**config.mk**
```make
export PLATFORM = asap7
export DESIGN_NAME = sequence_counter_flat
export DESIGN_NICKNAME = d
export VERILOG_FILES = /design/src/rtl/sequence_counter_if.sv /design/src/rtl/sequence_counter.sv /design/src/flat_wrapper.sv
export SDC_FILE = /design/constraint.sdc
export NUM_CORES = 1
export LEC_CHECK = 0
export BUFFER_PORTS_ARGS = -buffer_cell BUFx2_ASAP7_75t_R
export CELL_PAD_IN_SITES_DETAIL_PLACEMENT = 1
export CELL_PAD_IN_SITES_GLOBAL_PLACEMENT = 1
export CORE_AREA = 1 1 5.1 5.3
export CORNER = BC
export DETAILED_ROUTE_END_ITERATION = 7
export DIE_AREA = 0 0 6.1 6.3
export PLACE_DENSITY = 0.61
export REMOVE_ABC_BUFFERS = 1
export SLEW_MARGIN = 10
export SYNTH_ARGS = -nofsm -noshare
export SYNTH_HDL_FRONTEND = slang
export SYNTH_SLANG_ARGS = --single-unit
```
**constraint.sdc**
```tcl
# times in ps, capacitances in fF
create_clock -name clk -period 355 [get_ports clk]
set_clock_uncertainty 10 [all_clocks]
set_input_delay 35.5 -clock clk [delete_from_list [all_inputs] [get_ports clk]]
set_output_delay 35.5 -clock clk [all_outputs]
set_load 5 [all_outputs]
```
**src/rtl/sequence_counter_if.sv**
```systemverilog
// Control/status bundle between the sequencer and the sequence counter.
// master drives the control pulses; slave returns the counter state.
interface sequence_counter_if #(
  parameter int SC_W = 3
) ();

  logic            start;
  logic            hlt;
  logic            clr;
  logic            inr;
  logic            step;
  logic [SC_W-1:0] sc_value;
  logic            running;
  logic            sc_wrap;

  modport master (
    output start,
    output hlt,
    output clr,
    output inr,
    output step,
    input  sc_value,
    input  running,
    input  sc_wrap
  );

  modport slave (
    input  start,
    input  hlt,
    input  clr,
    input  inr,
    input  step,
    output sc_value,
    output running,
    output sc_wrap
  );

endinterface

```
**src/rtl/sequence_counter.sv**
```systemverilog
// Sequence counter with STOP/RUN control (S flip-flop) feeding a 3-to-8 timing decoder.
// Optional macro SC_OVERFLOW_TRAP_EN: a counter wrap while running also halts.
module sequence_counter #(
  parameter bit RESET_RUN = 1'b0,
  parameter int SC_W      = 3
) (
  input  logic             clk,
  input  logic             rst_n,
  sequence_counter_if.slave bus
);

  typedef enum logic {
    STOP = 1'b0,
    RUN  = 1'b1
  } state_t;

  localparam logic [SC_W-1:0] CNT_MAX = '1;

  state_t          state;
  logic [SC_W-1:0] count;
  logic            wrap;
  logic            run_q;

  state_t          state_nx;
  logic [SC_W-1:0] count_nx;
  logic            wrap_nx;
  logic            bump;
  logic            at_max;

  assign at_max = (count == CNT_MAX);

  // Next-state and counter update: hlt beats everything in RUN, clr beats increments.
  always_comb begin
    state_nx = state;
    count_nx = count;
    wrap_nx  = 1'b0;
    bump     = 1'b0;
    unique case (state)
      RUN: begin
        if (bus.hlt) begin
          state_nx = STOP;
          count_nx = '0;
        end else if (bus.clr) begin
          count_nx = '0;
        end else if (bus.inr) begin
          bump = 1'b1;
        end
      end
      STOP: begin
        if (bus.start && !bus.hlt) begin
          state_nx = RUN;
        end
        if (bus.clr) begin
          count_nx = '0;
        end else if (bus.step) begin
          bump = 1'b1;
        end
      end
      default: begin
        state_nx = STOP;
      end
    endcase
    if (bump) begin
      count_nx = count + 1'b1;
      wrap_nx  = at_max;
`ifdef SC_OVERFLOW_TRAP_EN
      if (at_max && (state == RUN)) begin
        state_nx = STOP;
      end
`else
      state_nx = state_nx;
`endif
    end
  end

  // Register state, counter and all outputs; reset is synchronous.
  always_ff @(posedge clk) begin
    if (!rst_n) begin
      state <= RESET_RUN ? RUN : STOP;
      run_q <= RESET_RUN;
      count <= '0;
      wrap  <= 1'b0;
    end else begin
      state <= state_nx;
      run_q <= (state_nx == RUN);
      count <= count_nx;
      wrap  <= wrap_nx;
    end
  end

  assign bus.sc_value = count;
  assign bus.running  = run_q;
  assign bus.sc_wrap  = wrap;

endmodule

```
**src/flat_wrapper.sv**
```systemverilog
// flat-port wrapper written by rule: the top's interface ports become plain ports
module sequence_counter_flat 
#(
  parameter bit RESET_RUN = 1'b0,
  parameter int SC_W      = 3
)
  (clk, rst_n, bus_start, bus_hlt, bus_clr, bus_inr, bus_step, bus_sc_value, bus_running, bus_sc_wrap);
  sequence_counter_if #(.SC_W(SC_W)) bus_i ();
  input  logic clk;
  input  logic rst_n;
  input wire logic [$bits(bus_i.start)-1:0] bus_start;
  input wire logic [$bits(bus_i.hlt)-1:0] bus_hlt;
  input wire logic [$bits(bus_i.clr)-1:0] bus_clr;
  input wire logic [$bits(bus_i.inr)-1:0] bus_inr;
  input wire logic [$bits(bus_i.step)-1:0] bus_step;
  output wire logic [$bits(bus_i.sc_value)-1:0] bus_sc_value;
  output wire logic [$bits(bus_i.running)-1:0] bus_running;
  output wire logic [$bits(bus_i.sc_wrap)-1:0] bus_sc_wrap;
  assign bus_i.start = bus_start;
  assign bus_i.hlt = bus_hlt;
  assign bus_i.clr = bus_clr;
  assign bus_i.inr = bus_inr;
  assign bus_i.step = bus_step;
  assign bus_sc_value = bus_i.sc_value;
  assign bus_running = bus_i.running;
  assign bus_sc_wrap = bus_i.sc_wrap;
  sequence_counter #(.RESET_RUN(RESET_RUN), .SC_W(SC_W)) u_core (.clk(clk), .rst_n(rst_n), .bus(bus_i));
endmodule
```
==> flow_metrics.tcl, run 1 <==
set metrics [dict create \
    status "complete, no violations" \
    htreeDepth 1 \
    grt_max_degree 5 \
    final_antenna_net_count 0 \
    die_x_um 6.10 \
    clockBufferDepth 2 \
    port_buffers 11 \
    clkTransAtPathRegs_ps 9 \
    syn_inst 27 \
    crit_buf_inv 2 \
    wl_um 66 \
    cts_tree "built" \
    seq_area_um2 1.46 \
    top_usage_layer "M2" \
    diodes 0 \
    rows 15 \
    fin_util 0.324 \
    min_period_ps 151 \
    clock_tree.root_cell "BUFx2" \
    clk_latency_ps 26 \
    syn_area_um2 3.34 \
    min_period_over_period 0.426 \
    synth_comb_area_leader "compound AO/OA/AOI/OAI gates" \
    tightestPinTransition_ps 29.2 \
    relSlewSlack 0.909 \
    power.density_nw_per_um2 10200 \
    grt.m3_usage 0.0350 \
    critPathTopFamily "flip-flops" \
    p_leak_nw 2.94 \
    setup-tns-final_ps 0 \
    slew_violations 0 \
    layout_commonest_cell "BUFx2" \
    cts_sinks 5 \
    synth_simple_gate_area_frac 0.183 \
    final_cell_mix "BUFx2 (15), INVx1 (7), DFFHQNx1 (5)" \
    multiInputGateArea_um2 1.52 \
    worstPathCellList "INVx2, BUFx2" \
    slowest_delay_ps 44 \
    critical_path_arrival_ps 106 \
    hold_viol 0 \
    fin_nets 50 \
    final_area_um2 5.31 \
    finalSetupViolCount 0 \
    wl_per_cell_um 0.917 \
    initial_core_util 0.204 \
    viasPerCell 3.58 \
    grt_pass1_vias 285 \
    via_count 258 \
    grt_first_pass_wirelength_um 120 \
    synth_area_per_cell_um2 0.124 \
    place_area_um2 5.02 \
    ir_worst_vdd_v 0.00168 \
    dieArea_um2 38.4 \
    cts-hold-fix-buffers 0 \
    syn2layout_area_growth_pct 58.9 \
    gr-usage-m2 0.0521 \
    synth-seq-cells 5 \
    cp.required_ps 310 \
    max_cap_violations 0 \
    synthXorXnorAreaFrac 0.0480 \
    grt-ovfl-total 0 \
    numCtsBuffers 3 \
    dp_hpwl_um 55.7 \
    min_path_type "in -> reg" \
    drc 0 \
    nFillCells 113 \
    synth_fa_ha_area_frac 0 \
    dr.first_iter.drc_count 0 \
    slowest_stage "DFFHQNx1" \
    yosys_warnings 1 \
    use_m4 0.0333 \
    cp_max_fo 4 \
    synth_cell_types 14 \
    path_class "reg -> out" \
    grt_usage 0.0265 \
    cts_setup_buffers 0 \
    cts_resized 0 \
    rsz0062_at_grt "no" \
    drt-pass1-iter-count 1 \
    coreArea_um2 16.4 \
    start_kind "flip-flop" \
    ios 12 \
    end_kind "output port" \
    yosysSeqAreaShare 0.437 \
    die_y_um 6.30 \
    drive_gt1_frac 0.571 \
    routabilityCongestion 0.469 \
    synth-compound-area-share 0.223 \
    max_freq_ghz 6.61 \
]
[path summary, 6_finish.rpt]
kind | start | to | slack, ps | depth (start not counted)
setup / recovery | u_core.state | bus_running | 204 | 2
hold reg to reg | u_core.bus.sc_value[2] | u_core.bus.sc_wrap | 37 | 2
setup reg to reg | u_core.state | u_core.bus.sc_value[1] | 219 | 4
hold / removal | bus_start | u_core.state | 19 | 2
[where the power goes]
group	total [W]	switching, W	leakage, nW	internal (W)
Sequential	0.0000225	0.000000483	0.820	0.0000221
Combinational	0.00000792	0.00000360	1.95	0.00000432
Clock	0.0000239	0.00000909	0.174	0.0000148
Total	0.0000543	0.0000132	2.94	0.0000411
[flip-flops by register name, indices dropped and copies added, names as in the netlist]
register / cells
u_core.bus.sc_wrap: 1
u_core.state: 1
u_core.bus.sc_value: 3
[kinds of logic (layout without fill, tap and decap cells)]
group                  count (synthesis)  after routing
buffers and inverters                  8             23
flip-flops                             5              5
AO/OA/AOI/OAI                          7              7
XOR/XNOR                               1              1
AND/OR/NAND/NOR                        6              6
[final cells by class]
class | instances | area share
multi-input combinational | 14 | 0.286
sequential | 5 | 0.275
tap | 30 | 0.165
timing repair buffer | 11 | 0.151
inverter | 8 | 0.0687
clock buffer | 4 | 0.0549
[worst reg2reg max path, delay by kind of cell (launching register included)]
kind / cells / stage delay, ps
compound gates: 3 / 59
flops: 1 / 44
simple gates: 1 / 21
[cells in the mapped netlist]
library cell | instances | area, um^2
OR3x1 | 1 | 0.0875
XNOR2x2 | 1 | 0.160
AOI21x1 | 1 | 0.117
AND3x1 | 1 | 0.0875
INVx2 | 1 | 0.0583
DFFHQNx1 | 5 | 1.46
AO21x1 | 2 | 0.175
AO21x2 | 1 | 0.102
INVx1 | 7 | 0.306
OA211x2 | 3 | 0.350
AND4x2 | 1 | 0.117
AND2x2 | 1 | 0.0875
AND2x4 | 1 | 0.146
NOR2x1 | 1 | 0.0875
[metrics by stage]
step                      instances  worst slack, ps  hold WS [ps]  total power (W)
after floorplan                  27              214          36.2        0.0000285
after global routing             72              199          17.4        0.0000566
after global placement           68              215          37.3        0.0000310
after detailed placement         68              215          37.7        0.0000311
final                            72              204          19.3        0.0000543
after CTS                        72              203          18.8        0.0000549
[layer usage]
metal	up-vias	routed length, um
M3	15	22
M7	-	0
M4	6	11
M2	121	29
M1	116	-
M6	0	0
M5	0	2
Note: power is estimated with default switching activity, not from simulation.
==> run 2, diff against run 1 <==
--- a/config.mk
+++ b/config.mk
@@ -5,6 +5,7 @@
 export SDC_FILE = /design/constraint.sdc
 export NUM_CORES = 1
 export LEC_CHECK = 0
+export ABC_AREA = 1
 export BUFFER_PORTS_ARGS = -buffer_cell BUFx2_ASAP7_75t_R
 export CELL_PAD_IN_SITES_DETAIL_PLACEMENT = 1
 export CELL_PAD_IN_SITES_GLOBAL_PLACEMENT = 1
@@ -12,7 +13,7 @@
 export CORNER = BC
 export DETAILED_ROUTE_END_ITERATION = 7
 export DIE_AREA = 0 0 6.1 6.3
-export PLACE_DENSITY = 0.61
+export PLACE_DENSITY = 0.74
 export REMOVE_ABC_BUFFERS = 1
 export SLEW_MARGIN = 10
 export SYNTH_ARGS = -nofsm -noshare
==> constraint.sdc (replaced) <==
# times in ps, capacitances in fF
create_clock -name clk -period 130 [get_ports clk]
set_clock_uncertainty 10 [all_clocks]
set_input_delay 13 -clock clk [delete_from_list [all_inputs] [get_ports clk]]
set_output_delay 13 -clock clk [all_outputs]
set_load 5 [all_outputs]
==> flow_metrics.tcl, run 2 <==
set metrics [dict create \
    wl_um 93 \
    synth_area_leader_cell "DFFHQNx1" \
    yosysSeqAreaShare 0.322 \
    fin_nets 70 \
    violations "setup timing" \
    async_flop_share 0 \
    slowest_delay_ps 50 \
    ys_top_cells_by_area "DFFHQNx1 (32%), NAND2x1 (17%), NAND3x1 (14%)" \
    cp_max_fo 4 \
    cts_sinks 5 \
    end_kind "flip-flop" \
    max_cap_violations 0 \
    dr.first_iter.drc_count 1 \
    dp_hpwl_um 75.6 \
    rsz0062_at_grt "yes" \
    p_leak_nw 4.75 \
    syn2layout_area_growth_pct 65.6 \
    layout_commonest_cell "BUFx2" \
    synth_common_cells "INVx1 (9), NAND2x1 (9), DFFHQNx1 (5), NAND3x1 (4), AOI21x1 (3)" \
    final_area_um2 7.51 \
    relSlewSlack 0.895 \
    initial_core_util 0.276 \
    numCtsBuffers 3 \
    coreArea_um2 16.4 \
    die_y_um 6.30 \
    place_area_um2 6.62 \
    die_x_um 6.10 \
    max_freq_ghz 7.06 \
    diodes 0 \
    syn_inst 39 \
    via_count 373 \
    slew_violations 0 \
    routabilityCongestion 0.458 \
    worstPathCellList "INVx5, BUFx6f, AOI21x1, AND2x4, AND3x2" \
    worstRegToRegCells 5 \
    start_kind "flip-flop" \
    port_buffers 11 \
    critical_path_arrival_ps 150 \
    synth_cell_types 12 \
    final_cell_mix "BUFx2 (16), INVx1 (8), NAND2x1 (7)" \
    cts_tree "built" \
    clockBufferDepth 2 \
    clk_latency_ps 27 \
    setup-tns-final_ps -40.5 \
    hold_viol 0 \
    slowest_stage "DFFHQNx2" \
    grt_usage 0.0367 \
    tightestPinTransition_ps 33.6 \
    ys.flop_type "DFFHQNx1" \
    final_antenna_net_count 0 \
    syn_area_um2 4.53 \
    drt-pass1-iter-count 2 \
    ios 12 \
    grt_pass1_vias 430 \
    grt_first_pass_wirelength_um 163 \
    cp.required_ps 138 \
    min_period_over_period 1.09 \
    status "finished, violations left" \
    yosys.area.top_type_share 0.322 \
    finalSetupViolCount 5 \
    synth_area_per_cell_um2 0.116 \
    largest_register_ffs 3 \
    rows 15 \
    min_period_ps 142 \
    yosys_warnings 1 \
    min_path_type "in -> reg" \
    drc 0 \
    hold_depth 4 \
    power.density_nw_per_um2 22200 \
    drive_gt1_frac 0.516 \
    htreeDepth 1 \
    grt-ovfl-total 0 \
    synth-seq-cells 5 \
    clock_tree.root_cell "BUFx2" \
    pre_cts_ws_ps -15.7 \
    setup_slack_ps -11.6 \
    dieArea_um2 38.4 \
    ir_worst_vdd_v 0.00360 \
    clkTransAtPathRegs_ps 10 \
    wl_per_cell_um 1.01 \
    grt_max_degree 5 \
    viasPerCell 4.05 \
    path_class "reg -> reg" \
]
run 2: cell types whose count changed in the layout (fill, tap and decap cells not counted), sizes merged, moves of 2 or more:
cell / change
NAND2: +9
BUF: +8
NAND3: +4
AOI21: +2
INV: +2
OA211: -2
run 2: where the power goes:
part / leakage [nW] / internal (W) / switching [W]
Clock: 0.174 / 0.0000403 / 0.0000259
Sequential: 0.862 / 0.0000602 / 0.00000165
Combinational: 3.71 / 0.0000185 / 0.0000202
run 2: critical path: cells and delay by family (launching register included):
family | cells | cell delay (ps)
DFF | 1 | 50
and+or+nand+nor | 2 | 37
buffers and inverters | 2 | 23
AOI/OAI and AO/OA | 1 | 12
run 2: worst paths after layout:
kind                                             start                endpoint  slack, ps
worst min register to register  u_core.bus.sc_value[2]  u_core.bus.sc_value[2]         40
worst max-delay path                      u_core.state  u_core.bus.sc_value[0]        -12
worst max register to register            u_core.state  u_core.bus.sc_value[0]        -12
worst min-delay path                             rst_n  u_core.bus.sc_value[2]          4
run 2: cell families after synthesis:
family	synth area share
and+or+nand+nor	0.428
buffers and inverters	0.109
AOI/OAI and AO/OA	0.141
DFF	0.322
run 2: metal layers:
layer  global-route usage  routed length, um  share of wire
M2                 0.0624                 35           0.38
M3                 0.0627                 40           0.43
M4                 0.0229                  9          0.097
M5                 0.0359                  8          0.086
M6                      0                  0              0
M7                      0                  0              0
run 2: repair_timing:
action,4_1_cts,5_1_grt
cloned,0,0
resized for setup,3,2
pin swaps,3,0
setup endpoints to repair,6,7
hold buffers,1,0
endpoints found under the hold margin,1,0
setup buffers,2,1
run 2: stage by stage:
| step | hold slack (ps) | std cells | utilization | total power (W) |
|---|---|---|---|---|
| floorplan | 13.7 | 39 | - | 0.0000829 |
| global placement | 25.5 | 84 | 0.404 | 0.0000972 |
| detailed placement | 25.5 | 84 | 0.404 | 0.0000973 |
| CTS | 3.41 | 91 | 0.448 | 0.000167 |
| global route | 3.84 | 92 | 0.458 | 0.000171 |
| finish | 3.61 | 92 | 0.458 | 0.000167 |
run 2: cell type report:
class | instances | area [um^2]
fillers | 125 | 8.89
well taps | 30 | 0.875
inverters | 10 | 0.510
flip-flops and latches | 5 | 1.47
multi-input cells | 24 | 2.76
repair buffers | 19 | 1.60
clock buffers | 4 | 0.292
